Note: the PDK is modified. The flow below ran on ASAP7 with modified .lib files, in which the cells' delays, pin capacitances and power were randomly rescaled. The results are therefore not those of the original ASAP7. The other PDK files (.lef, .gds, wire RC) are unchanged.

$ cat src/rtl/riscv_pkg.sv
// Shared RV64 encoding constants: micro-op codes, major opcodes, funct fields
// and the FIFO entry layout. Also imported by the decode stage.
package riscv_pkg;

  localparam int ALU_W = 6;
  localparam int REG_W = 5;

  // Micro-op alu_control codes
  localparam logic [5:0] ALU_ADDI  = 6'd1,  ALU_SLTI  = 6'd2,  ALU_SLTIU = 6'd3,
                         ALU_XORI  = 6'd4,  ALU_ORI   = 6'd5,  ALU_ANDI  = 6'd6,
                         ALU_SLLI  = 6'd7,  ALU_SRLI  = 6'd8,  ALU_SRAI  = 6'd9;
  localparam logic [5:0] ALU_ADD   = 6'd12, ALU_SUB   = 6'd13, ALU_SLL   = 6'd14,
                         ALU_SLT   = 6'd15, ALU_SLTU  = 6'd16, ALU_XOR   = 6'd17,
                         ALU_SRL   = 6'd18, ALU_SRA   = 6'd19, ALU_OR    = 6'd20,
                         ALU_AND   = 6'd21;
  localparam logic [5:0] ALU_ADDIW = 6'd22, ALU_SLLIW = 6'd23, ALU_SRLIW = 6'd24,
                         ALU_SRAIW = 6'd25;
  localparam logic [5:0] ALU_ADDW  = 6'd26, ALU_SUBW  = 6'd27, ALU_SLLW  = 6'd28,
                         ALU_SRLW  = 6'd29, ALU_SRAW  = 6'd30;
  localparam logic [5:0] ALU_MUL   = 6'd31, ALU_MULH  = 6'd32, ALU_MULHSU = 6'd33,
                         ALU_MULHU = 6'd34, ALU_DIV   = 6'd35, ALU_DIVU  = 6'd36,
                         ALU_REM   = 6'd37, ALU_REMU  = 6'd38;
  localparam logic [5:0] ALU_MULW  = 6'd39, ALU_DIVW  = 6'd40, ALU_DIVUW = 6'd41,
                         ALU_REMW  = 6'd42, ALU_REMUW = 6'd43;

  // Major opcodes
  localparam logic [6:0] OPC_OP_IMM    = 7'b0010011;
  localparam logic [6:0] OPC_OP        = 7'b0110011;
  localparam logic [6:0] OPC_OP_IMM_32 = 7'b0011011;
  localparam logic [6:0] OPC_OP_32     = 7'b0111011;

  // funct3 values (base integer and M extension share the field)
  localparam logic [2:0] F3_ADD = 3'b000, F3_SLL = 3'b001, F3_SLT = 3'b010,
                         F3_SLTU = 3'b011, F3_XOR = 3'b100, F3_SR = 3'b101,
                         F3_OR = 3'b110, F3_AND = 3'b111;
  localparam logic [2:0] F3_MUL = 3'b000, F3_MULH = 3'b001, F3_MULHSU = 3'b010,
                         F3_MULHU = 3'b011, F3_DIV = 3'b100, F3_DIVU = 3'b101,
                         F3_REM = 3'b110, F3_REMU = 3'b111;

  // funct7 values; the 64-bit shift funct6 is funct7[6:1]
  localparam logic [6:0] F7_BASE   = 7'b0000000;
  localparam logic [6:0] F7_ALT    = 7'b0100000;
  localparam logic [6:0] F7_MULDIV = 7'b0000001;

  // Word stored in place of a rejected micro-op (addi x0,x0,0)
  localparam logic [31:0] INS_NOP = 32'h00000013;

  typedef enum logic [2:0] {
    CLS_BAD,
    CLS_I,
    CLS_SH64,
    CLS_SHW,
    CLS_R
  } ins_class_e;

  typedef struct packed {
    logic        err;
    logic [31:0] ins;
  } fifo_entry_t;

endpackage

$ cat src/rtl/encode1_if.sv
// Micro-op request channel and encoded instruction stream of encode1.
interface encode1_if #(
  parameter int BUS_DATA_WIDTH = 64
);
  import riscv_pkg::*;

  logic                      in_valid;
  logic                      in_ready;
  logic [ALU_W-1:0]          in_alu_control;
  logic [REG_W-1:0]          in_addressA;
  logic [REG_W-1:0]          in_addressB;
  logic [REG_W-1:0]          in_addressC;
  logic [BUS_DATA_WIDTH-1:0] in_imm;
  logic                      in_muxB_control;
  logic                      out_valid;
  logic                      out_ready;
  logic [31:0]               out_ins;
  logic                      out_err;

  modport master (
    output in_valid, in_alu_control, in_addressA, in_addressB, in_addressC,
           in_imm, in_muxB_control, out_ready,
    input  in_ready, out_valid, out_ins, out_err
  );

  modport slave (
    input  in_valid, in_alu_control, in_addressA, in_addressB, in_addressC,
           in_imm, in_muxB_control, out_ready,
    output in_ready, out_valid, out_ins, out_err
  );

endinterface

$ cat src/rtl/ins_encode.sv
// Purely combinational RV64 encoder: one micro-op in, one 32-bit word plus
// an error flag out. Errors replace the word with a NOP.
module ins_encode
  import riscv_pkg::*;
#(
  parameter int BUS_DATA_WIDTH = 64
) (
  input  logic [ALU_W-1:0]          alu_control,
  input  logic [REG_W-1:0]          address_a,
  input  logic [REG_W-1:0]          address_b,
  input  logic [REG_W-1:0]          address_c,
  input  logic [BUS_DATA_WIDTH-1:0] imm,
  input  logic                      muxb_control,
  output logic [31:0]               ins,
  output logic                      err
);

  ins_class_e cls;
  logic [6:0] opc;
  logic [2:0] f3;
  logic [6:0] f7;
  logic       imm12_ok;
  logic       sh64_ok;
  logic       shw_ok;
  logic [31:0] word;
  logic        bad;

  // Operand range checks: 12-bit signed immediate, 6-bit and 5-bit shamt
  assign imm12_ok = (&imm[BUS_DATA_WIDTH-1:11]) | ~(|imm[BUS_DATA_WIDTH-1:11]);
  assign sh64_ok  = ~(|imm[BUS_DATA_WIDTH-1:6]);
  assign shw_ok   = ~(|imm[BUS_DATA_WIDTH-1:5]);

  // Classify the code and select opcode/funct fields
  always_comb begin
    cls = CLS_BAD;
    opc = '0;
    f3  = '0;
    f7  = F7_BASE;
    case (alu_control)
      ALU_ADDI:   begin cls = CLS_I;    opc = OPC_OP_IMM;    f3 = F3_ADD;  end
      ALU_SLTI:   begin cls = CLS_I;    opc = OPC_OP_IMM;    f3 = F3_SLT;  end
      ALU_SLTIU:  begin cls = CLS_I;    opc = OPC_OP_IMM;    f3 = F3_SLTU; end
      ALU_XORI:   begin cls = CLS_I;    opc = OPC_OP_IMM;    f3 = F3_XOR;  end
      ALU_ORI:    begin cls = CLS_I;    opc = OPC_OP_IMM;    f3 = F3_OR;   end
      ALU_ANDI:   begin cls = CLS_I;    opc = OPC_OP_IMM;    f3 = F3_AND;  end
      ALU_SLLI:   begin cls = CLS_SH64; opc = OPC_OP_IMM;    f3 = F3_SLL;  end
      ALU_SRLI:   begin cls = CLS_SH64; opc = OPC_OP_IMM;    f3 = F3_SR;   end
      ALU_SRAI:   begin cls = CLS_SH64; opc = OPC_OP_IMM;    f3 = F3_SR;   f7 = F7_ALT; end
      ALU_ADD:    begin cls = CLS_R;    opc = OPC_OP;        f3 = F3_ADD;  end
      ALU_SUB:    begin cls = CLS_R;    opc = OPC_OP;        f3 = F3_ADD;  f7 = F7_ALT; end
      ALU_SLL:    begin cls = CLS_R;    opc = OPC_OP;        f3 = F3_SLL;  end
      ALU_SLT:    begin cls = CLS_R;    opc = OPC_OP;        f3 = F3_SLT;  end
      ALU_SLTU:   begin cls = CLS_R;    opc = OPC_OP;        f3 = F3_SLTU; end
      ALU_XOR:    begin cls = CLS_R;    opc = OPC_OP;        f3 = F3_XOR;  end
      ALU_SRL:    begin cls = CLS_R;    opc = OPC_OP;        f3 = F3_SR;   end
      ALU_SRA:    begin cls = CLS_R;    opc = OPC_OP;        f3 = F3_SR;   f7 = F7_ALT; end
      ALU_OR:     begin cls = CLS_R;    opc = OPC_OP;        f3 = F3_OR;   end
      ALU_AND:    begin cls = CLS_R;    opc = OPC_OP;        f3 = F3_AND;  end
      ALU_ADDIW:  begin cls = CLS_I;    opc = OPC_OP_IMM_32; f3 = F3_ADD;  end
      ALU_SLLIW:  begin cls = CLS_SHW;  opc = OPC_OP_IMM_32; f3 = F3_SLL;  end
      ALU_SRLIW:  begin cls = CLS_SHW;  opc = OPC_OP_IMM_32; f3 = F3_SR;   end
      ALU_SRAIW:  begin cls = CLS_SHW;  opc = OPC_OP_IMM_32; f3 = F3_SR;   f7 = F7_ALT; end
      ALU_ADDW:   begin cls = CLS_R;    opc = OPC_OP_32;     f3 = F3_ADD;  end
      ALU_SUBW:   begin cls = CLS_R;    opc = OPC_OP_32;     f3 = F3_ADD;  f7 = F7_ALT; end
      ALU_SLLW:   begin cls = CLS_R;    opc = OPC_OP_32;     f3 = F3_SLL;  end
      ALU_SRLW:   begin cls = CLS_R;    opc = OPC_OP_32;     f3 = F3_SR;   end
      ALU_SRAW:   begin cls = CLS_R;    opc = OPC_OP_32;     f3 = F3_SR;   f7 = F7_ALT; end
      ALU_MUL:    begin cls = CLS_R;    opc = OPC_OP;        f3 = F3_MUL;    f7 = F7_MULDIV; end
      ALU_MULH:   begin cls = CLS_R;    opc = OPC_OP;        f3 = F3_MULH;   f7 = F7_MULDIV; end
      ALU_MULHSU: begin cls = CLS_R;    opc = OPC_OP;        f3 = F3_MULHSU; f7 = F7_MULDIV; end
      ALU_MULHU:  begin cls = CLS_R;    opc = OPC_OP;        f3 = F3_MULHU;  f7 = F7_MULDIV; end
      ALU_DIV:    begin cls = CLS_R;    opc = OPC_OP;        f3 = F3_DIV;    f7 = F7_MULDIV; end
      ALU_DIVU:   begin cls = CLS_R;    opc = OPC_OP;        f3 = F3_DIVU;   f7 = F7_MULDIV; end
      ALU_REM:    begin cls = CLS_R;    opc = OPC_OP;        f3 = F3_REM;    f7 = F7_MULDIV; end
      ALU_REMU:   begin cls = CLS_R;    opc = OPC_OP;        f3 = F3_REMU;   f7 = F7_MULDIV; end
      ALU_MULW:   begin cls = CLS_R;    opc = OPC_OP_32;     f3 = F3_MUL;    f7 = F7_MULDIV; end
      ALU_DIVW:   begin cls = CLS_R;    opc = OPC_OP_32;     f3 = F3_DIV;    f7 = F7_MULDIV; end
      ALU_DIVUW:  begin cls = CLS_R;    opc = OPC_OP_32;     f3 = F3_DIVU;   f7 = F7_MULDIV; end
      ALU_REMW:   begin cls = CLS_R;    opc = OPC_OP_32;     f3 = F3_REM;    f7 = F7_MULDIV; end
      ALU_REMUW:  begin cls = CLS_R;    opc = OPC_OP_32;     f3 = F3_REMU;   f7 = F7_MULDIV; end
      default:    cls = CLS_BAD;
    endcase
  end

  // Assemble the word for the class and validate operand form and range
  always_comb begin
    word = '0;
    bad  = 1'b1;
    case (cls)
      CLS_I: begin
        word = {imm[11:0], address_a, f3, address_c, opc};
        bad  = ~muxb_control | ~imm12_ok;
      end
      CLS_SH64: begin
        word = {f7[6:1], imm[5:0], address_a, f3, address_c, opc};
        bad  = ~muxb_control | ~sh64_ok;
      end
      CLS_SHW: begin
        word = {f7, imm[4:0], address_a, f3, address_c, opc};
        bad  = ~muxb_control | ~shw_ok;
      end
      CLS_R: begin
        word = {f7, address_b, address_a, f3, address_c, opc};
        bad  = muxb_control;
      end
      default: begin
        word = '0;
        bad  = 1'b1;
      end
    endcase
    err = bad;
    ins = bad ? INS_NOP : word;
  end

endmodule

$ cat src/rtl/encode1.sv
// Micro-op to RV64 instruction encoder with a DEPTH-entry output FIFO and a
// saturating count of rejected micro-ops.
module encode1
  import riscv_pkg::*;
#(
  parameter int BUS_DATA_WIDTH = 64,
  parameter int DEPTH          = 4
) (
  input  logic      clk,
  input  logic      rst_n,
  encode1_if.slave  bus
);

  localparam int AW = (DEPTH > 1) ? $clog2(DEPTH) : 1;
  localparam int CW = AW + 1;
  localparam logic [CW-1:0] FULL = CW'(DEPTH);

  logic [AW-1:0] wr_ptr_q, wr_ptr_d;
  logic [AW-1:0] rd_ptr_q, rd_ptr_d;
  logic [CW-1:0] count_q, count_d;
  logic [15:0]   err_count_q, err_count_d;
  fifo_entry_t   mem_q [DEPTH];
  fifo_entry_t   wr_entry_d;

  logic [31:0] enc_ins;
  logic        enc_err;
  logic        push;
  logic        pop;
  logic        full;
  logic        empty;

  ins_encode #(
    .BUS_DATA_WIDTH(BUS_DATA_WIDTH)
  ) u_ins_encode (
    .alu_control (bus.in_alu_control),
    .address_a   (bus.in_addressA),
    .address_b   (bus.in_addressB),
    .address_c   (bus.in_addressC),
    .imm         (bus.in_imm),
    .muxb_control(bus.in_muxB_control),
    .ins         (enc_ins),
    .err         (enc_err)
  );

  assign full  = (count_q == FULL);
  assign empty = (count_q == '0);

  // in_ready is held low for the whole reset assertion, not just after it
  assign bus.in_ready  = rst_n & ~full;
  assign bus.out_valid = ~empty;
  assign push          = bus.in_valid & bus.in_ready;
  assign pop           = bus.out_valid & bus.out_ready;

  // Storage is not reset, so the head is masked to zero while the FIFO is empty
  assign bus.out_ins = empty ? '0 : mem_q[rd_ptr_q].ins;
  assign bus.out_err = ~empty & mem_q[rd_ptr_q].err;

  // Next-state for pointers, occupancy and the saturating error counter
  always_comb begin
    wr_ptr_d    = wr_ptr_q;
    rd_ptr_d    = rd_ptr_q;
    count_d     = count_q;
    err_count_d = err_count_q;
    wr_entry_d  = '{err: enc_err, ins: enc_ins};
    if (push) wr_ptr_d = wr_ptr_q + 1'b1;
    if (pop)  rd_ptr_d = rd_ptr_q + 1'b1;
    case ({push, pop})
      2'b10:   count_d = count_q + 1'b1;
      2'b01:   count_d = count_q - 1'b1;
      default: count_d = count_q;
    endcase
    if (push && enc_err && (err_count_q != 16'hFFFF)) err_count_d = err_count_q + 1'b1;
  end

  // Control state, cleared asynchronously; reset drops every queued entry
  always_ff @(posedge clk or negedge rst_n) begin
    if (!rst_n) begin
      wr_ptr_q    <= '0;
      rd_ptr_q    <= '0;
      count_q     <= '0;
      err_count_q <= '0;
    end else begin
      wr_ptr_q    <= wr_ptr_d;
      rd_ptr_q    <= rd_ptr_d;
      count_q     <= count_d;
      err_count_q <= err_count_d;
    end
  end

  // FIFO storage, written at the accepting edge
  always_ff @(posedge clk) begin
    if (push) mem_q[wr_ptr_q] <= wr_entry_d;
  end

endmodule

$ cat src/flat_wrapper.sv
// flat-port wrapper written by rule: the top's interface ports become plain ports
module encode1_flat import riscv_pkg::*;
#(
  parameter int BUS_DATA_WIDTH = 64,
  parameter int DEPTH          = 4
)
  (clk, rst_n, bus_in_valid, bus_in_alu_control, bus_in_addressA, bus_in_addressB, bus_in_addressC, bus_in_imm, bus_in_muxB_control, bus_out_ready, bus_in_ready, bus_out_valid, bus_out_ins, bus_out_err);
  encode1_if #(.BUS_DATA_WIDTH(BUS_DATA_WIDTH)) bus_i ();
  input  logic clk;
  input  logic rst_n;
  input wire logic [$bits(bus_i.in_valid)-1:0] bus_in_valid;
  input wire logic [$bits(bus_i.in_alu_control)-1:0] bus_in_alu_control;
  input wire logic [$bits(bus_i.in_addressA)-1:0] bus_in_addressA;
  input wire logic [$bits(bus_i.in_addressB)-1:0] bus_in_addressB;
  input wire logic [$bits(bus_i.in_addressC)-1:0] bus_in_addressC;
  input wire logic [$bits(bus_i.in_imm)-1:0] bus_in_imm;
  input wire logic [$bits(bus_i.in_muxB_control)-1:0] bus_in_muxB_control;
  input wire logic [$bits(bus_i.out_ready)-1:0] bus_out_ready;
  output wire logic [$bits(bus_i.in_ready)-1:0] bus_in_ready;
  output wire logic [$bits(bus_i.out_valid)-1:0] bus_out_valid;
  output wire logic [$bits(bus_i.out_ins)-1:0] bus_out_ins;
  output wire logic [$bits(bus_i.out_err)-1:0] bus_out_err;
  assign bus_i.in_valid = bus_in_valid;
  assign bus_i.in_alu_control = bus_in_alu_control;
  assign bus_i.in_addressA = bus_in_addressA;
  assign bus_i.in_addressB = bus_in_addressB;
  assign bus_i.in_addressC = bus_in_addressC;
  assign bus_i.in_imm = bus_in_imm;
  assign bus_i.in_muxB_control = bus_in_muxB_control;
  assign bus_i.out_ready = bus_out_ready;
  assign bus_in_ready = bus_i.in_ready;
  assign bus_out_valid = bus_i.out_valid;
  assign bus_out_ins = bus_i.out_ins;
  assign bus_out_err = bus_i.out_err;
  encode1 #(.BUS_DATA_WIDTH(BUS_DATA_WIDTH), .DEPTH(DEPTH)) u_core (.clk(clk), .rst_n(rst_n), .bus(bus_i));
endmodule
$ cat config.mk
export PLATFORM = asap7
export DESIGN_NAME = encode1_flat
export DESIGN_NICKNAME = d
export VERILOG_FILES = /design/src/rtl/riscv_pkg.sv /design/src/rtl/encode1_if.sv /design/src/rtl/ins_encode.sv /design/src/rtl/encode1.sv /design/src/flat_wrapper.sv
export SDC_FILE = /design/constraint.sdc
export NUM_CORES = 1
export LEC_CHECK = 0
export BUFFER_PORTS_ARGS = -buffer_cell BUFx2_ASAP7_75t_R
export CAP_MARGIN = 15
export CORE_MARGIN = 1
export CORE_UTILIZATION = 53
export CORNER = TC
export DETAILED_ROUTE_END_ITERATION = 16
export PLACE_DENSITY_LB_ADDON = 0.12
export SYNTH_ARGS = -nofsm -noshare
export SYNTH_HDL_FRONTEND = slang
export SYNTH_HIERARCHICAL = 1
export SYNTH_MINIMUM_KEEP_SIZE = 0
export SYNTH_SLANG_ARGS = --single-unit
export TC_NLDM_LIB_FILES = /design/modified/asap7sc7p5t_AO_RVT_TT_nldm_211120.lib /design/modified/asap7sc7p5t_INVBUF_RVT_TT_nldm_220122.lib /design/modified/asap7sc7p5t_OA_RVT_TT_nldm_211120.lib /design/modified/asap7sc7p5t_SIMPLE_RVT_TT_nldm_211120.lib /design/modified/asap7sc7p5t_SEQ_RVT_TT_nldm_220123.lib
$ cat constraint.sdc
# times in ps, capacitances in fF
create_clock -name clk -period 420 [get_ports clk]
set_input_delay 21 -clock clk [delete_from_list [all_inputs] [get_ports clk]]
set_output_delay 21 -clock clk [all_outputs]
set_load 0.5 [all_outputs]
$ cat asap7_excerpts/config.mk
# Some lines of asap7/config.mk
# The design's config.mk overrides what is set with ?=.
export DONT_USE_CELLS          = *x1p*_ASAP7* *xp*_ASAP7*
export DONT_USE_CELLS          += SDF* ICG*
export MIN_ROUTING_LAYER       ?= M2
export MIN_CLK_ROUTING_LAYER   ?= M4
export MAX_ROUTING_LAYER       ?= M7
$ cat asap7_excerpts/tech.lef
# Some lines of asap7/lef/asap7_tech_1x_201209.lef
LAYER M1
  TYPE ROUTING ;
  DIRECTION VERTICAL ;
  PITCH 0.036 ;
  WIDTH 0.018 ;
END M1
LAYER M2
  TYPE ROUTING ;
  DIRECTION HORIZONTAL ;
  WIDTH 0.018 ;
  PITCH 0.045 0.036 ;
END M2
LAYER M3
  TYPE ROUTING ;
  DIRECTION VERTICAL ;
  PITCH 0.036 ;
  WIDTH 0.018 ;
END M3
LAYER M4
  TYPE ROUTING ;
  DIRECTION HORIZONTAL ;
  PITCH 0.048 ;
  WIDTH 0.024 ;
END M4
LAYER M5
  TYPE ROUTING ;
  DIRECTION VERTICAL ;
  PITCH 0.048 ;
  WIDTH 0.024 ;
END M5
LAYER M6
  TYPE ROUTING ;
  DIRECTION HORIZONTAL ;
  PITCH 0.064 ;
  WIDTH 0.032 ;
END M6
LAYER M7
  TYPE ROUTING ;
  DIRECTION VERTICAL ;
  PITCH 0.064 ;
  WIDTH 0.032 ;
  TYPE ROUTING ;
  DIRECTION VERTICAL ;
END M7
# Some lines of asap7/lef/asap7sc7p5t_28_R_1x_220121a.lef
SITE asap7sc7p5t
  CLASS CORE ;
  SIZE 0.054 BY 0.270 ;
END asap7sc7p5t
$ cat asap7_excerpts/setRC.tcl
# Some lines of asap7/setRC.tcl
# kohm/um and fF/um, for estimates until the routed wires are extracted.
set_layer_rc -layer M2 -resistance 4.62311E-02 -capacitance 1.84542E-01
set_layer_rc -layer M3 -resistance 3.63251E-02 -capacitance 1.53955E-01
set_layer_rc -layer M4 -resistance 2.03083E-02 -capacitance 1.89434E-01
set_layer_rc -layer M5 -resistance 1.93005E-02 -capacitance 1.71593E-01
set_layer_rc -layer M6 -resistance 1.18619E-02 -capacitance 1.76146E-01
set_layer_rc -layer M7 -resistance 1.25311E-02 -capacitance 1.47030E-01
set_wire_rc -signal -resistance 3.23151E-02 -capacitance 1.73323E-01
set_wire_rc -clock -resistance 5.13971E-02 -capacitance 1.44549E-01
$ cat asap7_excerpts/modified/cells.lib
/* Modified .lib (not the original ASAP7 values) */
/* Excerpt of the modified library that the flow read. It holds, for a selection of cell families,
   the type with the most total area after synthesis of run 1. It also covers part of the worst
   setup path after layout of run 1. Delay tables are given for some arcs of that path, cut to the
   rows and columns near its slews and loads. Of an arc's conditions, only those that set its delay
   on the path are kept. The other tables are samples, cut to their first index points. Units and
   nominal conditions, the same in each file, are given once. Other cells, attributes and tables are
   omitted. */
/* /design/modified/asap7sc7p5t_AO_RVT_TT_nldm_211120.lib (modified) */
library (asap7sc7p5t_AO_RVT_TT_nldm_211120) {
  delay_model : table_lookup;
  capacitive_load_unit (1,ff);
  leakage_power_unit : "1pW";
  time_unit : "1ps";
  voltage_unit : "1V";
  nom_voltage : 0.7;
  lu_table_template (delay_template_7x7_x1) {
    variable_1 : input_net_transition;
    variable_2 : total_output_net_capacitance;
  }
  power_lut_template (power_template_7x7_x1) {
    variable_1 : input_transition_time;
    variable_2 : total_output_net_capacitance;
  }
  cell (AO21x1_ASAP7_75t_R) {
    area : 0.08748;
    leakage_power () {
      value : 114.053;
    }
    pin (Y) {
      direction : output;
      function : "(A1 * A2) + (B)";
      timing () {
        related_pin : "A1";
        timing_sense : positive_unate;
        timing_type : combinational;
        cell_rise (delay_template_7x7_x1) {
          index_1 ("5, 10, 20");
          index_2 ("0.72, 1.44, 2.88");
          values ( \
            "22.8868, 27.3788, 35.5414", \
            "24.4075, 28.8974, 37.0525", \
            "27.201, 31.6956, 39.8673" \
          );
        }
      }
      internal_power () {
        related_pin : "B";
        when : "(!A1 * !A2)";
        rise_power (power_template_7x7_x1) {
          index_1 ("5, 10, 20");
          index_2 ("0.72, 1.44");
          values ( \
            "0.0909648, 0.0946134", \
            "0.0872208, 0.0906633", \
            "0.0835524, 0.0864537" \
          );
        }
      }
    }
    pin (A1) {
      direction : input;
      capacitance : 0.66167;
      rise_capacitance : 0.66167;
      fall_capacitance : 0.6515;
    }
    pin (A2) {
      direction : input;
      capacitance : 0.678324;
      rise_capacitance : 0.678324;
      fall_capacitance : 0.677836;
    }
    pin (B) {
      direction : input;
      capacitance : 0.679177;
      rise_capacitance : 0.671767;
      fall_capacitance : 0.679177;
    }
  }
}
/* /design/modified/asap7sc7p5t_INVBUF_RVT_TT_nldm_220122.lib (modified) */
library (asap7sc7p5t_INVBUF_RVT_TT_nldm_211120) {
  lu_table_template (delay_template_7x7_x1) {
    variable_1 : input_net_transition;
    variable_2 : total_output_net_capacitance;
  }
  cell (BUFx2_ASAP7_75t_R) {
    area : 0.0729;
    leakage_power () {
      value : 114.598;
    }
    pin (Y) {
      direction : output;
      function : "A";
      timing () {
        related_pin : "A";
        timing_sense : positive_unate;
        timing_type : combinational;
        cell_rise (delay_template_7x7_x1) {
          index_1 ("10, 20, 40");
          index_2 ("1.44, 2.88");
          values ( \
            "15.9081, 18.6676", \
            "18.6545, 21.4326", \
            "23.2084, 26.0736" \
          );
        }
      }
    }
    pin (A) {
      direction : input;
      capacitance : 0.518251;
      rise_capacitance : 0.518251;
      fall_capacitance : 0.518203;
    }
  }
  cell (INVx1_ASAP7_75t_R) {
    area : 0.04374;
    leakage_power () {
      value : 54.7399;
    }
    pin (Y) {
      direction : output;
      function : "!A";
      timing () {
        related_pin : "A";
        timing_sense : negative_unate;
        timing_type : combinational;
        cell_rise (delay_template_7x7_x1) {
          index_1 ("5, 10");
          index_2 ("0.72, 1.44");
          values ( \
            "6.76901, 9.64443", \
            "8.52537, 11.3836" \
          );
        }
      }
    }
    pin (A) {
      direction : input;
      capacitance : 0.818305;
      rise_capacitance : 0.818305;
      fall_capacitance : 0.817934;
    }
  }
}
/* /design/modified/asap7sc7p5t_OA_RVT_TT_nldm_211120.lib (modified) */
library (asap7sc7p5t_OA_RVT_TT_nldm_211120) {
  lu_table_template (delay_template_7x7_x1) {
    variable_1 : input_net_transition;
    variable_2 : total_output_net_capacitance;
  }
  power_lut_template (power_template_7x7_x1) {
    variable_1 : input_transition_time;
    variable_2 : total_output_net_capacitance;
  }
  cell (OA211x2_ASAP7_75t_R) {
    area : 0.11664;
    leakage_power () {
      value : 172.706;
    }
    pin (Y) {
      direction : output;
      function : "(A1 * B * C) + (A2 * B * C)";
      internal_power () {
        related_pin : "C";
        when : "(!A1 * A2 * B)";
        rise_power (power_template_7x7_x1) {
          index_1 ("5, 10");
          index_2 ("1.44, 2.88");
          values ( \
            "0.127716, 0.131911", \
            "0.126378, 0.130668" \
          );
        }
      }
    }
    pin (A1) {
      direction : input;
      capacitance : 0.502735;
      rise_capacitance : 0.497617;
      fall_capacitance : 0.502735;
    }
    pin (A2) {
      direction : input;
      capacitance : 0.532415;
      rise_capacitance : 0.532151;
      fall_capacitance : 0.532415;
    }
    pin (B) {
      direction : input;
      capacitance : 0.405626;
      rise_capacitance : 0.405626;
      fall_capacitance : 0.399175;
    }
    pin (C) {
      direction : input;
      capacitance : 0.416588;
      rise_capacitance : 0.416588;
      fall_capacitance : 0.407732;
    }
  }
  cell (OA21x2_ASAP7_75t_R) {
    area : 0.10206;
    pin (Y) {
      direction : output;
      function : "(A1 * B) + (A2 * B)";
      timing () {
        related_pin : "B";
        timing_sense : positive_unate;
        timing_type : combinational;
        when : "(A1 * !A2)";
        cell_rise (delay_template_7x7_x1) {
          index_1 ("20, 40");
          index_2 ("1.44, 2.88, 5.76");
          values ( \
            "29.2696, 33.5269, 40.9293", \
            "33.9824, 38.2915, 45.7588" \
          );
        }
      }
    }
    pin (A1) {
      direction : input;
      capacitance : 0.571325;
      rise_capacitance : 0.563559;
      fall_capacitance : 0.571325;
    }
    pin (A2) {
      direction : input;
      capacitance : 0.602438;
      rise_capacitance : 0.601442;
      fall_capacitance : 0.602438;
    }
    pin (B) {
      direction : input;
      capacitance : 0.589834;
      rise_capacitance : 0.589834;
      fall_capacitance : 0.582064;
    }
  }
}
/* /design/modified/asap7sc7p5t_SIMPLE_RVT_TT_nldm_211120.lib (modified) */
library (asap7sc7p5t_SIMPLE_RVT_TT_nldm_211120) {
  lu_table_template (delay_template_7x7_x1) {
    variable_1 : input_net_transition;
    variable_2 : total_output_net_capacitance;
  }
  cell (AND3x1_ASAP7_75t_R) {
    area : 0.08748;
    leakage_power () {
      value : 152.148;
    }
    pin (Y) {
      direction : output;
      function : "(A * B * C)";
      timing () {
        related_pin : "A";
        timing_sense : positive_unate;
        timing_type : combinational;
        cell_rise (delay_template_7x7_x1) {
          index_1 ("5, 10, 20");
          index_2 ("0.72, 1.44");
          values ( \
            "31.1025, 36.4736", \
            "32.9426, 38.3808", \
            "37.0124, 42.2943" \
          );
        }
      }
    }
    pin (A) {
      direction : input;
      capacitance : 0.53078;
      rise_capacitance : 0.530192;
      fall_capacitance : 0.53078;
    }
    pin (B) {
      direction : input;
      capacitance : 0.497714;
      rise_capacitance : 0.497714;
      fall_capacitance : 0.486991;
    }
    pin (C) {
      direction : input;
      capacitance : 0.497061;
      rise_capacitance : 0.497061;
      fall_capacitance : 0.485349;
    }
  }
  cell (NAND2x1_ASAP7_75t_R) {
    area : 0.08748;
    leakage_power () {
      value : 92.1479;
    }
    pin (Y) {
      direction : output;
      function : "(!A) + (!B)";
    }
    pin (A) {
      direction : input;
      capacitance : 1.31694;
      rise_capacitance : 1.31694;
      fall_capacitance : 1.26878;
    }
    pin (B) {
      direction : input;
      capacitance : 1.31714;
      rise_capacitance : 1.31516;
      fall_capacitance : 1.31714;
    }
  }
  cell (NAND2x2_ASAP7_75t_R) {
    area : 0.1458;
    pin (Y) {
      direction : output;
      function : "(!A) + (!B)";
      timing () {
        related_pin : "B";
        timing_sense : negative_unate;
        timing_type : combinational;
        cell_rise (delay_template_7x7_x1) {
          index_1 ("20, 40, 80");
          index_2 ("1.44, 2.88, 5.76");
          values ( \
            "15.0649, 18.9496, 25.5376", \
            "20.1435, 25.364, 33.692", \
            "27.3589, 34.6055, 45.8186" \
          );
        }
      }
    }
    pin (A) {
      direction : input;
      capacitance : 2.55633;
      rise_capacitance : 2.55633;
      fall_capacitance : 2.45723;
    }
    pin (B) {
      direction : input;
      capacitance : 2.71256;
      rise_capacitance : 2.71073;
      fall_capacitance : 2.71256;
    }
  }
  cell (NOR2x1_ASAP7_75t_R) {
    area : 0.08748;
    leakage_power () {
      value : 126.377;
    }
    pin (Y) {
      direction : output;
      function : "(!A * !B)";
      timing () {
        related_pin : "A";
        timing_sense : negative_unate;
        timing_type : combinational;
        cell_rise (delay_template_7x7_x1) {
          index_1 ("5, 10");
          index_2 ("0.72, 1.44, 2.88");
          values ( \
            "12.3449, 16.0767, 23.4285", \
            "14.3448, 18.1061, 25.4961" \
          );
        }
      }
    }
    pin (A) {
      direction : input;
      capacitance : 0.921251;
      rise_capacitance : 0.886644;
      fall_capacitance : 0.921251;
    }
    pin (B) {
      direction : input;
      capacitance : 0.935806;
      rise_capacitance : 0.935806;
      fall_capacitance : 0.933533;
    }
  }
  cell (OR2x2_ASAP7_75t_R) {
    area : 0.08748;
    pin (Y) {
      direction : output;
      function : "(A) + (B)";
      timing () {
        related_pin : "B";
        timing_sense : positive_unate;
        timing_type : combinational;
        cell_rise (delay_template_7x7_x1) {
          index_1 ("40, 80");
          index_2 ("11.52, 23.04, 46.08");
          values ( \
            "55.1071, 80.4773, 131.158", \
            "63.8322, 89.2276, 139.943" \
          );
        }
      }
    }
    pin (A) {
      direction : input;
      capacitance : 0.496583;
      rise_capacitance : 0.485549;
      fall_capacitance : 0.496583;
    }
    pin (B) {
      direction : input;
      capacitance : 0.510349;
      rise_capacitance : 0.510349;
      fall_capacitance : 0.509168;
    }
  }
  cell (OR4x1_ASAP7_75t_R) {
    area : 0.10206;
    leakage_power () {
      value : 160.777;
    }
    pin (Y) {
      direction : output;
      function : "(A) + (B) + (C) + (D)";
    }
    pin (A) {
      direction : input;
      capacitance : 0.584252;
      rise_capacitance : 0.584252;
      fall_capacitance : 0.580648;
    }
    pin (B) {
      direction : input;
      capacitance : 0.540818;
      rise_capacitance : 0.530253;
      fall_capacitance : 0.540818;
    }
    pin (C) {
      direction : input;
      capacitance : 0.536821;
      rise_capacitance : 0.526288;
      fall_capacitance : 0.536821;
    }
    pin (D) {
      direction : input;
      capacitance : 0.555887;
      rise_capacitance : 0.543696;
      fall_capacitance : 0.555887;
    }
  }
  cell (TIEHIx1_ASAP7_75t_R) {
    area : 0.04374;
    leakage_power () {
      value : 1.02589;
    }
    pin (H) {
      direction : output;
      function : "1";
    }
  }
  cell (XNOR2x2_ASAP7_75t_R) {
    area : 0.16038;
    leakage_power () {
      value : 335.883;
    }
    pin (Y) {
      direction : output;
      function : "(A * B) + (!A * !B)";
      timing () {
        related_pin : "A";
        timing_sense : positive_unate;
        timing_type : combinational;
        when : "B";
        cell_rise (delay_template_7x7_x1) {
          index_1 ("5, 10");
          index_2 ("1.44, 2.88, 5.76");
          values ( \
            "18.3222, 21.4143, 26.7245", \
            "19.2882, 22.3799, 27.6912" \
          );
        }
      }
    }
    pin (A) {
      direction : input;
      capacitance : 1.22555;
      rise_capacitance : 1.22018;
      fall_capacitance : 1.22555;
    }
    pin (B) {
      direction : input;
      capacitance : 1.18484;
      rise_capacitance : 1.18484;
      fall_capacitance : 1.05307;
    }
  }
}
/* /design/modified/asap7sc7p5t_SEQ_RVT_TT_nldm_220123.lib (modified) */
library (asap7sc7p5t_SEQ_RVT_TT_nldm_220123) {
  lu_table_template (delay_template_7x7) {
    variable_1 : input_net_transition;
    variable_2 : total_output_net_capacitance;
  }
  power_lut_template (passive_power_template_7x1) {
    variable_1 : input_transition_time;
  }
  cell (DFFASRHQNx1_ASAP7_75t_R) {
    area : 0.37908;
    pin (QN) {
      direction : output;
      function : "IQN";
      timing () {
        related_pin : "CLK";
        timing_sense : non_unate;
        timing_type : rising_edge;
        cell_fall (delay_template_7x7) {
          index_1 ("5, 10, 20");
          index_2 ("5.76, 11.52");
          values ( \
            "91.9356, 116.576", \
            "93.9069, 118.553", \
            "97.741, 122.389" \
          );
        }
      }
    }
    pin (CLK) {
      direction : input;
      capacitance : 0.425867;
      rise_capacitance : 0.425867;
      fall_capacitance : 0.424208;
    }
    pin (D) {
      direction : input;
      capacitance : 0.516745;
      rise_capacitance : 0.516745;
      fall_capacitance : 0.514055;
    }
    pin (RESETN) {
      direction : input;
      capacitance : 0.680607;
      rise_capacitance : 0.680607;
      fall_capacitance : 0.678338;
    }
    pin (SETN) {
      direction : input;
      capacitance : 0.993094;
      rise_capacitance : 0.991061;
      fall_capacitance : 0.993094;
    }
    ff (IQN,IQNN) {
      clear : "!SETN";
      clocked_on : "CLK";
      next_state : "!D";
      preset : "!RESETN";
    }
  }
  cell (DFFHQNx1_ASAP7_75t_R) {
    area : 0.2916;
    leakage_power () {
      value : 195.276;
    }
    pin (QN) {
      direction : output;
      function : "IQN";
    }
    pin (CLK) {
      direction : input;
      capacitance : 0.436757;
      rise_capacitance : 0.43651;
      fall_capacitance : 0.436757;
      internal_power () {
        when : "(!D * !QN)";
        fall_power (passive_power_template_7x1) {
          index_1 ("5, 10, 20");
          values ( \
            "0.585314, 0.581813, 0.575796" \
          );
        }
      }
    }
    pin (D) {
      direction : input;
      capacitance : 0.514116;
      rise_capacitance : 0.514116;
      fall_capacitance : 0.51125;
    }
    ff (IQN,IQNN) {
      clocked_on : "CLK";
      next_state : "!D";
    }
  }
}
The following results are with the modified .lib, not the original.
# Cells and area after synthesis of run 1, for the excerpt's cell types
# synth_cell_usage
lib_cell	n	area_um2
DFFHQNx1	132	38.491
OA211x2	74	8.631
AO21x1	94	8.223
NAND2x1	73	6.386
NOR2x1	70	6.124
OA21x2	43	4.389
BUFx2	57	4.155
AND3x1	43	3.762
INVx1	79	3.455
DFFASRHQNx1	7	2.654
OR4x1	11	1.123
XNOR2x2	3	0.481
NAND2x2	2	0.292
OR2x2	3	0.262
TIEHIx1	2	0.087
other types (23)	211	24.247
total	904	112.762

# Cell delays on the worst setup path of the routed design of run 1
# Loads are pin plus wire capacitance. Wire resistance can move a delay away from a plain table lookup.
# layout_launch
kind	register to output
launch_clk_at_ps	67.1
# layout_path_arcs
lib_cell	pins	edge_in_out	input_wire_delay_ps	input_slew_ps	fanout	output_load_fF	cell_delay_ps	t_out_ps
DFFASRHQNx1	CLK->QN	rise->fall	0.0	11.7	6	7.41	101.1	168.2
NAND2x2	B->Y	fall->rise	0.8	79.6	7	4.70	41.4	210.4
OR2x2	B->Y	rise->rise	0.7	48.2	19	16.60	66.0	277.1
BUFx6f	A->Y	rise->rise	0.4	91.0	19	17.30	34.9	312.3
OA21x2	B->Y	rise->rise	3.0	30.2	1	1.67	32.3	347.6
BUFx2	A->Y	rise->rise	0.3	15.6	1	0.62	15.9	363.7
# layout_capture
arrival_ps	363.8
required_time_ps	399.0
setup_slack_ps	35.2

The following results are with the modified .lib, not the original.
==> flow_metrics.env, run 1 <==
export IMPL_routed_wl_um=2410
export IMPL_critPathMaxFanout=19
export IMPL_cp_end_kind="primary output"
export IMPL_max_slew_margin_rel=0.603
export IMPL_rows=53
export IMPL_synth_seq_cells=139
export IMPL_syn_area_per_cell_um2=0.125
export IMPL_htree_levels=4
export IMPL_p_per_area_nw_per_um2=16000
export IMPL_worst_ir_drop_vdd_uv=6280
export IMPL_yosysWarnings=34
export IMPL_critPathArrivalTime_ps=364
export IMPL_die_h_um=16.6
export IMPL_layoutNonFillerInstCount=1160
export IMPL_antenna_cells=0
export IMPL_synth_cell_types=38
export IMPL_p_seq_frac=0.410
export IMPL_regArea_um2=41.1
export IMPL_fmax_mhz=2600
export IMPL_num_io_pins=125
export IMPL_num_vias=8458
export IMPL_root_buffer="BUFx4"
export IMPL_drtIter0Drc=227
export IMPL_fillers=1161
export IMPL_gr_total_overflow=0
export IMPL_post_dp_hpwl_um=1600
export IMPL_fin_tns_setup_ps=0
export IMPL_die_x_um=16.6
export IMPL_yosysSeqAreaShare=0.365
export IMPL_critical_path_top_delay_family="simple AND/OR/NAND/NOR gates"
export IMPL_crit_slowest_cell="DFFASRHQNx1"
export IMPL_switching_share=0.368
export IMPL_placed_area_um2=125
export IMPL_clkPwrFrac=0.169
export IMPL_postLayoutCellArea_um2=131
export IMPL_netlist_area_um2=113
export IMPL_dp_cells=1122
export IMPL_dr_wl_m3_um=1150
export IMPL_rr_worst_depth=4
export IMPL_multi_input_comb_area_um2=61.8
export IMPL_ant_nets=0
export IMPL_worst_setup_path_type="flip-flop to primary output"
export IMPL_pwr_share_comb=0.421
export IMPL_start_util=0.542
export IMPL_drc=0
export IMPL_finalSetupViolCount=0
export IMPL_slowest_delay_ps=101
export IMPL_fin_util=0.631
export IMPL_fin_crit_sh=0.916
export IMPL_clk_pin_slew_ps=13
export IMPL_grt_usage=0.105
export IMPL_gp_congestion=0.599
export IMPL_port_buffers=124
export IMPL_cts_buffers=17
export IMPL_internal_power_mw=1.33
export IMPL_p_leak_nw=122
export IMPL_hold_viol_final=0
export IMPL_hold_depth=4
export IMPL_maxSlewViolCount=0
export IMPL_switchingPower_mw=0.773
export IMPL_skew_ps=4.34
export IMPL_tightest_slew_ps=127
export IMPL_clock_latency_ps=68
export IMPL_route_m4_wl_um=262
export IMPL_wl_per_cell_um=2.08
export IMPL_drv_cap=0
export IMPL_top_layer_used="M5"
export IMPL_vias_per_cell=7.29
export IMPL_period_minus_slack_ps=385
export IMPL_dr_pass1_iters=4
export IMPL_grt_pass1_wl_um=3780
export IMPL_crit_cells=5
export IMPL_rsz0062_at_grt="no"
export IMPL_min_path_type="primary input to flip-flop"
export IMPL_outcome="finished clean"
export IMPL_worst_slack_ps=35.2
export IMPL_crit_buf_inv=2
export IMPL_cts_buffer_depth=2
export IMPL_place_ws_ps=-29.1
export IMPL_grt_pass1_vias=7789
export IMPL_start_kind="flip-flop"
export IMPL_grt_start_max_net_pins=67
export IMPL_fin_nets=1131
export IMPL_path_cells="NAND2x2, OR2x2, BUFx6f, OA21x2, BUFx2"
export IMPL_core_area_um2=208
export IMPL_required_ps=399
export IMPL_m2_length_um=944
export IMPL_area_growth_pct=16.4
export IMPL_die_area_um2=275
export IMPL_tritoncts="built"
export IMPL_cts_sinks=139
export IMPL_drive_above_1_share=0.422
export IMPL_syn_inst=904
## cells in the final DEF (no fill, tap or decap), types with 16 or more instances in the layout
master,synthesis,layout
OA21x2,43,43
BUFx3,14,53
AND3x4,8,22
NOR2x1,70,70
AO21x2,58,58
DFFHQNx1,132,132
NAND2x1,73,73
BUFx10,0,19
AND3x1,43,43
AOI21x1,36,36
AO21x1,94,94
BUFx2,57,130
AND4x1,16,16
INVx1,79,76
OA211x2,74,74
## power groups by stage
stage,sequential [mW],clock [mW],combinational (mW)
floorplan,0.860,0,0.750
global placement,0.871,0,0.878
detailed placement,0.873,0,0.884
CTS,0.862,0.358,0.888
global route,0.871,0.372,0.932
finish,0.862,0.356,0.885
## worst reg2reg max path: stages, from the launching register on
cell and delay [ps]:
DFFASRHQNx1 101, NAND2x2 42, OA211x2 46, AND2x4 75, AO21x2 64
## state kept, by name, indices dropped and copies added, names as in the netlist
register	cells
u_core/rd_ptr_q	2
u_core/count_q	3
u_core/wr_ptr_q	2
u_core/mem_q	132
## cells by family after synthesis
kind of cell	after synthesis	share of synthesized area
AO/OA/AOI/OAI	323	0.299
XOR/XNOR	4	0.00569
buffers and inverters	162	0.0983
flip-flops	139	0.365
other	3	0.00116
AND/OR/NAND/NOR	273	0.231
## worst paths after layout
kind / from / endpoint / slack, ps
max in group asynchronous: rst_n / u_core/wr_ptr_q[0] / 380
min: bus_out_ready / u_core/rd_ptr_q[0] / 4
min reg2reg: u_core/mem_q[2][0] / u_core/mem_q[2][0] / 81
max reg2reg: u_core/count_q[1] / u_core/mem_q[1][17] / 76
min in group asynchronous: rst_n / u_core/count_q[2] / 15
max: u_core/count_q[1] / bus_out_ins[22] / 35
## cells in the mapped netlist (all sizes together)
library cell	count	share of area
NOR2	70	0.054
NAND2	75	0.059
NAND3	1	0.0014
AND2	10	0.0088
BUF	83	0.068
AOI21	36	0.037
OR2	3	0.0023
AND5	6	0.0062
AND4	16	0.014
DFFASRHQN	7	0.024
OAI21	2	0.0021
OR4	11	0.010
OA21	43	0.039
XNOR2	3	0.0043
OA211	74	0.077
AOI22	1	0.0013
XOR2	1	0.0014
INV	79	0.031
AND3	65	0.061
TIEHI	2	0.00078
AOI211	1	0.0016
AO22	10	0.012
DFFHQN	132	0.34
TIELO	1	0.00039
OR3	11	0.0085
OR5	5	0.0052
AO32	3	0.0031
AO21	152	0.13
OA22	1	0.0013
## metal layers
metal | GRT usage | vias up
M1 | - | 3400
M3 | 0.209 | 459
M7 | 0 | -
M5 | 0.0234 | 0
M4 | 0.0384 | 58
M2 | 0.241 | 4541
M6 | 0 | 0
## stage by stage
stage | total power [mW] | hold WS, ps
6_report | 2.10 | 4.29
3_3_place_gp | 1.75 | 16.5
3_5_place_dp | 1.76 | 16.6
2_1_floorplan | 1.61 | -3.13
5_1_grt | 2.18 | 0.892
4_1_cts | 2.11 | 1.20
## timing repair
action	4_1_cts	5_1_grt
setup buffers	0	0
hold endpoints to repair	9	0
gates resized for setup	0	0
hold buffers	6	0
## layout make-up
class | instances | area share
Sequential cell | 139 | 0.313
Clock buffer | 24 | 0.0388
Clock inverter | 8 | 0.00433
Inverter | 79 | 0.0268
Tap cell | 106 | 0.0235
Tie cell | 12 | 0.00400
Multi-Input combinational cell | 600 | 0.471
Timing Repair Buffer | 192 | 0.118
Power figures use the tool's default switching activity.
==> run 2: changes to the inputs <==
--- a/config.mk
+++ b/config.mk
@@ -5,10 +5,13 @@
 export SDC_FILE = /design/constraint.sdc
 export NUM_CORES = 1
 export LEC_CHECK = 0
+export ABC_AREA = 1
 export BUFFER_PORTS_ARGS = -buffer_cell BUFx2_ASAP7_75t_R
 export CAP_MARGIN = 15
+export CELL_PAD_IN_SITES_DETAIL_PLACEMENT = 1
+export CELL_PAD_IN_SITES_GLOBAL_PLACEMENT = 2
 export CORE_MARGIN = 1
-export CORE_UTILIZATION = 53
+export CORE_UTILIZATION = 34
 export CORNER = TC
 export DETAILED_ROUTE_END_ITERATION = 16
 export PLACE_DENSITY_LB_ADDON = 0.12
The following results are with the modified .lib, not the original.
==> run 2 against run 1 <==
- sequential share of layout area fell by 2.4 points
- synthesized area is 14% higher
- maximum frequency shrank 0.99%
- cell area rose by 8.1%
- total power up 3.1%
- critical path depth grew 1
- routed wire length grew 11%
- clock skew fell by 0.43 ps
- setup slack worse by 3.9 ps
- highest routed layer unchanged
- synthesized cell count rose by 16%
- via count shrank 1.6%
==> flow_metrics.env, run 2 <==
export IMPL_tritoncts="built"
export IMPL_reg_top3="u_core/mem_q (132), u_core/count_q (3)"
export IMPL_synth_seq_cells=139
export IMPL_cts_sinks=139
export IMPL_multi_input_comb_area_um2=72.4
export IMPL_critPathMaxFanout=66
export IMPL_gp_congestion=0.517
export IMPL_critPathArrivalTime_ps=368
export IMPL_total_power_mw=2.17
export IMPL_num_io_pins=125
export IMPL_maxSlewViolCount=0
export IMPL_cp_end_kind="primary output"
export IMPL_root_buffer="BUFx4"
export IMPL_ys_async_sr_fraction=0.0504
export IMPL_clock_latency_ps=68
export IMPL_drc=0
export IMPL_yosysSeqAreaShare=0.321
export IMPL_worst_setup_path_type="flip-flop to primary output"
export IMPL_outcome="finished clean"
export IMPL_wl_per_cell_um=2.06
export IMPL_m2_length_um=1130
export IMPL_core_area_um2=371
export IMPL_cts_buffers=17
export IMPL_synth_cell_types=37
export IMPL_gr_total_overflow=0
export IMPL_finalSetupViolCount=0
export IMPL_max_slew_margin_rel=0.541
export IMPL_period_minus_slack_ps=389
export IMPL_fmax_mhz=2570
export IMPL_hold_viol_final=0
export IMPL_area_growth_pct=10.8
export IMPL_post_dp_hpwl_um=1970
export IMPL_min_path_type="primary input to asynchronous set/reset pin"
export IMPL_layoutNonFillerInstCount=1294
export IMPL_largest_reg_flops=132
export IMPL_grt_pass1_vias=8434
export IMPL_ant_nets=0
export IMPL_dp_cells=1255
export IMPL_fin_crit_sh=0.925
export IMPL_tightest_slew_ps=147
export IMPL_fin_tns_setup_ps=0
export IMPL_hold_ws_ps=7.76
export IMPL_skew_ps=3.91
export IMPL_start_util=0.346
export IMPL_netlist_area_um2=128
export IMPL_route_m4_wl_um=198
export IMPL_layout_common_cells="NAND2x1, OAI21x1, BUFx2, DFFHQNx1, INVx1"
export IMPL_syn_inst=1053
export IMPL_grt_pass1_wl_um=4290
export IMPL_required_ps=399
export IMPL_p_per_area_nw_per_um2=15300
export IMPL_rows=71
export IMPL_vias_per_cell=6.43
export IMPL_regMostFlops="u_core/mem_q"
export IMPL_layout_commonest_cell="NAND2x1"
export IMPL_p_leak_nw=119
export IMPL_grt_start_max_net_pins=67
export IMPL_synth_main_ff_cell="DFFHQNx1"
export IMPL_yosysWarnings=34
export IMPL_drv_cap=0
export IMPL_dr_wl_m3_um=1290
export IMPL_die_area_um2=458
export IMPL_synth_area_top_cells="DFFHQNx1, OAI21x1, NAND2x1"
export IMPL_htree_levels=4
export IMPL_synth_top_cell_by_area="DFFHQNx1"
export IMPL_drive_above_1_share=0.219
export IMPL_clk_pin_slew_ps=12
export IMPL_die_h_um=21.4
export IMPL_routed_wl_um=2670
export IMPL_synth_top_area_share=0.301
export IMPL_die_x_um=21.4
export IMPL_ys_top_cells_by_count="NAND2x1, OAI21x1, DFFHQNx1"
export IMPL_num_vias=8323
export IMPL_port_buffers=124
export IMPL_fin_nets=1229
export IMPL_top_layer_used="M5"
export IMPL_post_cts_setup_buffers=0
export IMPL_rsz0062_at_grt="no"
export IMPL_grt_usage=0.0743
export IMPL_regArea_um2=41.1
export IMPL_fillers=2348
export IMPL_yosysMostFrequentCell="NAND2x1"
export IMPL_drtIter0Drc=39
export IMPL_worst_ir_drop_vdd_uv=4280
export IMPL_cts_buffer_depth=2
export IMPL_antenna_cells=0
export IMPL_start_kind="flip-flop"
export IMPL_postLayoutCellArea_um2=142
export IMPL_placed_area_um2=136
export IMPL_syn_area_per_cell_um2=0.122
export IMPL_dr_pass1_iters=4
[run 2: cell count changes after synthesis, sizes merged, moves of 31 or more]
cell and delta:
INV +31, OAI21 +198, AOI21 +34, OA211 -73
NAND2 +137, OA21 -39, AO21 -82, AND3 -55
[run 2: what timing repair did]
action	in CTS	in global routing
hold buffers	7	0
endpoints found under the setup margin	0	9
gates resized for setup	0	2
hold endpoints to repair	12	0
[run 2: cell type report]
cell class | instances | area share
flip-flops and latches | 139 | 0.290
tie cells | 12 | 0.00370
repair buffers | 158 | 0.0899
well taps | 142 | 0.0292
inverters | 110 | 0.0365
clock buffers | 27 | 0.0382
clock inverters | 5 | 0.00226
multi-input cells | 701 | 0.510
[run 2: metal layers]
| layer | GRT usage | up-vias |
|---|---|---|
| M7 | 0 | - |
| M6 | 0 | 0 |
| M5 | 0.0161 | 0 |
| M4 | 0.0290 | 75 |
| M3 | 0.150 | 270 |
| M2 | 0.167 | 4452 |
| M1 | - | 3526 |
[run 2: cells by family (layout without fill, tap and decap cells)]
group | Yosys count | after routing | share of synthesized area
other cells | 3 | 12 | 0.00102
simple gates | 336 | 336 | 0.245
xor+xnor | 7 | 7 | 0.00876
compound gates | 358 | 358 | 0.312
flops | 139 | 139 | 0.321
buf+inv | 210 | 300 | 0.112
[run 2: through the flow]
stage	setup slack, ps	util
5_1_grt	11.2	0.383
3_3_place_gp	13.6	0.366
4_1_cts	8.62	0.383
3_5_place_dp	14.2	0.366
2_1_floorplan	51.3	-
6_report	31.4	0.383
[run 2: path summary, 6_finish.rpt]
path / start / end / slack [ps] / depth (start not counted)
max in group asynchronous: rst_n / u_core/wr_ptr_q[0] / 388 / 6
setup / recovery: u_core/rd_ptr_q[1] / bus_out_ins[20] / 31 / 6
hold / removal: rst_n / u_core/count_q[2] / 8 / 6
min in group clk: bus_out_ready / u_core/rd_ptr_q[0] / 9 / 4
setup reg to reg: u_core/count_q[0] / u_core/mem_q[2][17] / 51 / 8
hold reg to reg: u_core/mem_q[1][19] / u_core/mem_q[1][19] / 59 / 1
[run 2: critical path: stages (launching register included)]
cell and delay (ps):
DFFASRHQNx1 86, BUFx4f 53, AO21x1 63, AOI21x1 26, OAI21x1 15, INVx1 16
BUFx2 17
[run 2: where the power goes]
part           total (mW)  leakage, nW  switching (mW)  internal (mW)
combinational       0.896         85.6           0.564          0.332
sequential          0.913         26.4           0.163          0.750
clock               0.359         7.10           0.151          0.208
==> run 3: changes to the inputs <==
==> constraint.sdc (replaced) <==
# times in ps, capacitances in fF
create_clock -name clk -period 420 [get_ports clk]
set_input_delay 21 -clock clk [delete_from_list [all_inputs] [get_ports clk]]
set_output_delay 21 -clock clk [all_outputs]
set_load 10 [all_outputs]
The following results are with the modified .lib, not the original.
==> run 3 against run 2 <==
- critical path depth increased by 1
- maximum frequency down 0.21%
- global-route usage decreased by 0.061 points
- die area unchanged
- count of clock-buffer cells in the layout rose by 1
- sequential share of layout area up 0.12 points
- setup slack lost 0.82 ps
- flip-flop and latch count unchanged
- core utilization fell by 0.16 points
- clock power fell by 9.5%
- first-iteration DRC count up 74%
- cell area is 0.42% lower
- critical path type unchanged
- largest power group is now combinational logic
==> flow_metrics.env, run 3 (synthesized netlist as in run 2, its figures left out) <==
export IMPL_maxSlewViolCount=0
export IMPL_start_util=0.346
export IMPL_wl_per_cell_um=2.06
export IMPL_cts_sinks=139
export IMPL_gp_congestion=0.517
export IMPL_layout_commonest_cell="NAND2x1"
export IMPL_fin_util=0.381
export IMPL_grt_start_max_net_pins=68
export IMPL_core_area_um2=371
export IMPL_cts_buffers=17
export IMPL_routed_wl_um=2660
export IMPL_r2r_end="u_core/mem_q[0][17]"
export IMPL_finalSetupViolCount=0
export IMPL_die_h_um=21.4
export IMPL_drtIter0Drc=68
export IMPL_slowest_delay_ps=88
export IMPL_critPathArrivalTime_ps=368
export IMPL_period_minus_slack_ps=389
export IMPL_crit_top_cell="INVx1"
export IMPL_fin_crit_sh=0.927
export IMPL_reg_top3="u_core/mem_q (132), u_core/count_q (3)"
export IMPL_rsz0062_at_grt="no"
export IMPL_fin_tns_setup_ps=0
export IMPL_drv_cap=0
export IMPL_grt_pass1_wl_um=4270
export IMPL_r2r_start="u_core/count_q[1]"
export IMPL_regMostFlops="u_core/mem_q"
export IMPL_critPathMaxFanout=22
export IMPL_cp_end_kind="primary output"
export IMPL_p_per_area_nw_per_um2=17600
export IMPL_required_ps=399
export IMPL_worst_setup_path_type="flip-flop to primary output"
export IMPL_die_x_um=21.4
export IMPL_worst_ir_drop_vdd_uv=4750
export IMPL_path_cells="NAND2x2, INVx1, NAND2x1, BUFx4, OAI21x1, INVx1, BUFx2"
export IMPL_r2r_setup_slack_ps=44
export IMPL_outcome="finished clean"
export IMPL_gr_total_overflow=0
export IMPL_crit_slowest_cell="DFFASRHQNx1"
export IMPL_htree_levels=4
export IMPL_skew_ps=3.49
export IMPL_crit_path_end="bus_out_ins[20]"
export IMPL_drc=0
export IMPL_hold_viol_final=0
export IMPL_die_area_um2=458
export IMPL_area_growth_pct=10.3
export IMPL_layout_common_cells="NAND2x1, OAI21x1, BUFx2"
export IMPL_clock_latency_ps=68
export IMPL_p_leak_nw=118
export IMPL_cts_buffer_depth=2
export IMPL_post_dp_hpwl_um=1920
export IMPL_num_io_pins=125
export IMPL_vias_per_cell=6.44
export IMPL_grt_pass1_vias=8232
export IMPL_ant_nets=0
export IMPL_rows=71
export IMPL_max_slew_margin_rel=0.605
export IMPL_fin_nets=1226
export IMPL_grt_usage=0.0737
export IMPL_clk_pin_slew_ps=11
export IMPL_port_buffers=124
export IMPL_tritoncts="built"
export IMPL_rr_worst_depth=8
export IMPL_num_vias=8312
export IMPL_tightest_slew_ps=126
export IMPL_drive_above_1_share=0.217
export IMPL_min_path_type="primary input to flip-flop"
export IMPL_antenna_cells=0
export IMPL_total_power_mw=2.48
export IMPL_root_buffer="BUFx4"
export IMPL_fmax_mhz=2570
export IMPL_largest_reg_flops=132
export IMPL_startpoint="u_core/count_q[1]"
export IMPL_fillers=2356
export IMPL_dr_pass1_iters=4
export IMPL_start_kind="flip-flop"
run 3: cell count changes in the layout (fill, tap and decap cells not counted), sizes merged:
cell,delta
INV,-1
BUF,-2
run 3: per-stage QoR:
stage               instances  setup WS (ps)  area [µm²]  hold WS [ps]
floorplan                1062           51.3         128         -3.13
global placement         1251           14.7         136          14.7
detailed placement       1251           13.6         136          14.9
CTS                      1289           7.88         141        0.0874
global route             1291           5.69         141          2.39
finish                   1291           30.5         141          3.48
run 3: critical path: cells and delay by family, from the launching register on:
| family | cells | cell delay [ps] |
|---|---|---|
| flip-flops | 1 | 88 |
| AO/OA/AOI/OAI | 1 | 26 |
| buffers and inverters | 4 | 121 |
| AND/OR/NAND/NOR | 2 | 52 |
run 3: layout make-up:
class / count / area (µm²) / area share
clock buffers: 28 / 4.88 / 0.0346
flip-flops and latches: 139 / 41.1 / 0.291
multi-input cells: 701 / 72.4 / 0.513
tie cells: 12 / 0.525 / 0.00371
inverters: 110 / 5.18 / 0.0366
well taps: 142 / 4.14 / 0.0293
clock inverters: 4 / 0.233 / 0.00165
repair buffers: 155 / 12.8 / 0.0905
run 3: layer usage:
layer | up-vias | wire length (µm) | global-route usage | share of wire
M7 | - | 0 | 0 | 0
M6 | 0 | 0 | 0 | 0
M5 | 0 | 60 | 0.0166 | 0.023
M4 | 63 | 194 | 0.0307 | 0.073
M3 | 246 | 1290 | 0.148 | 0.48
M2 | 4483 | 1110 | 0.164 | 0.42
M1 | 3520 | - | - | -
run 3: where the power goes:
part / leakage [nW] / total, mW / internal, mW / switching, mW
registers: 26.4 / 0.909 / 0.750 / 0.159
clock network: 6.14 / 0.325 / 0.182 / 0.143
logic: 85.9 / 1.25 / 0.340 / 0.910
run 3: worst min path at each step:
stage | startpoint | endpoint | slack, ps | depth (start not counted)
after detailed placement | rst_n | u_core/rd_ptr_q[1] | 15 | 1
final | bus_in_addressC[4] | u_core/mem_q[1][11] | 3 | 5
after global routing | bus_in_addressC[4] | u_core/mem_q[2][11] | 2 | 5
after floorplan | rst_n | u_core/count_q[0] | -3 | 0
after global placement | rst_n | u_core/rd_ptr_q[1] | 15 | 1
after CTS | bus_in_addressC[4] | u_core/mem_q[1][11] | 0.09 | 5
run 3: timing repair:
action	4_1_cts	5_1_grt
endpoints found under the setup margin	0	14
setup buffers	0	2
endpoints found under the hold margin	8	0
gates resized for setup	0	1
hold buffers	6	0
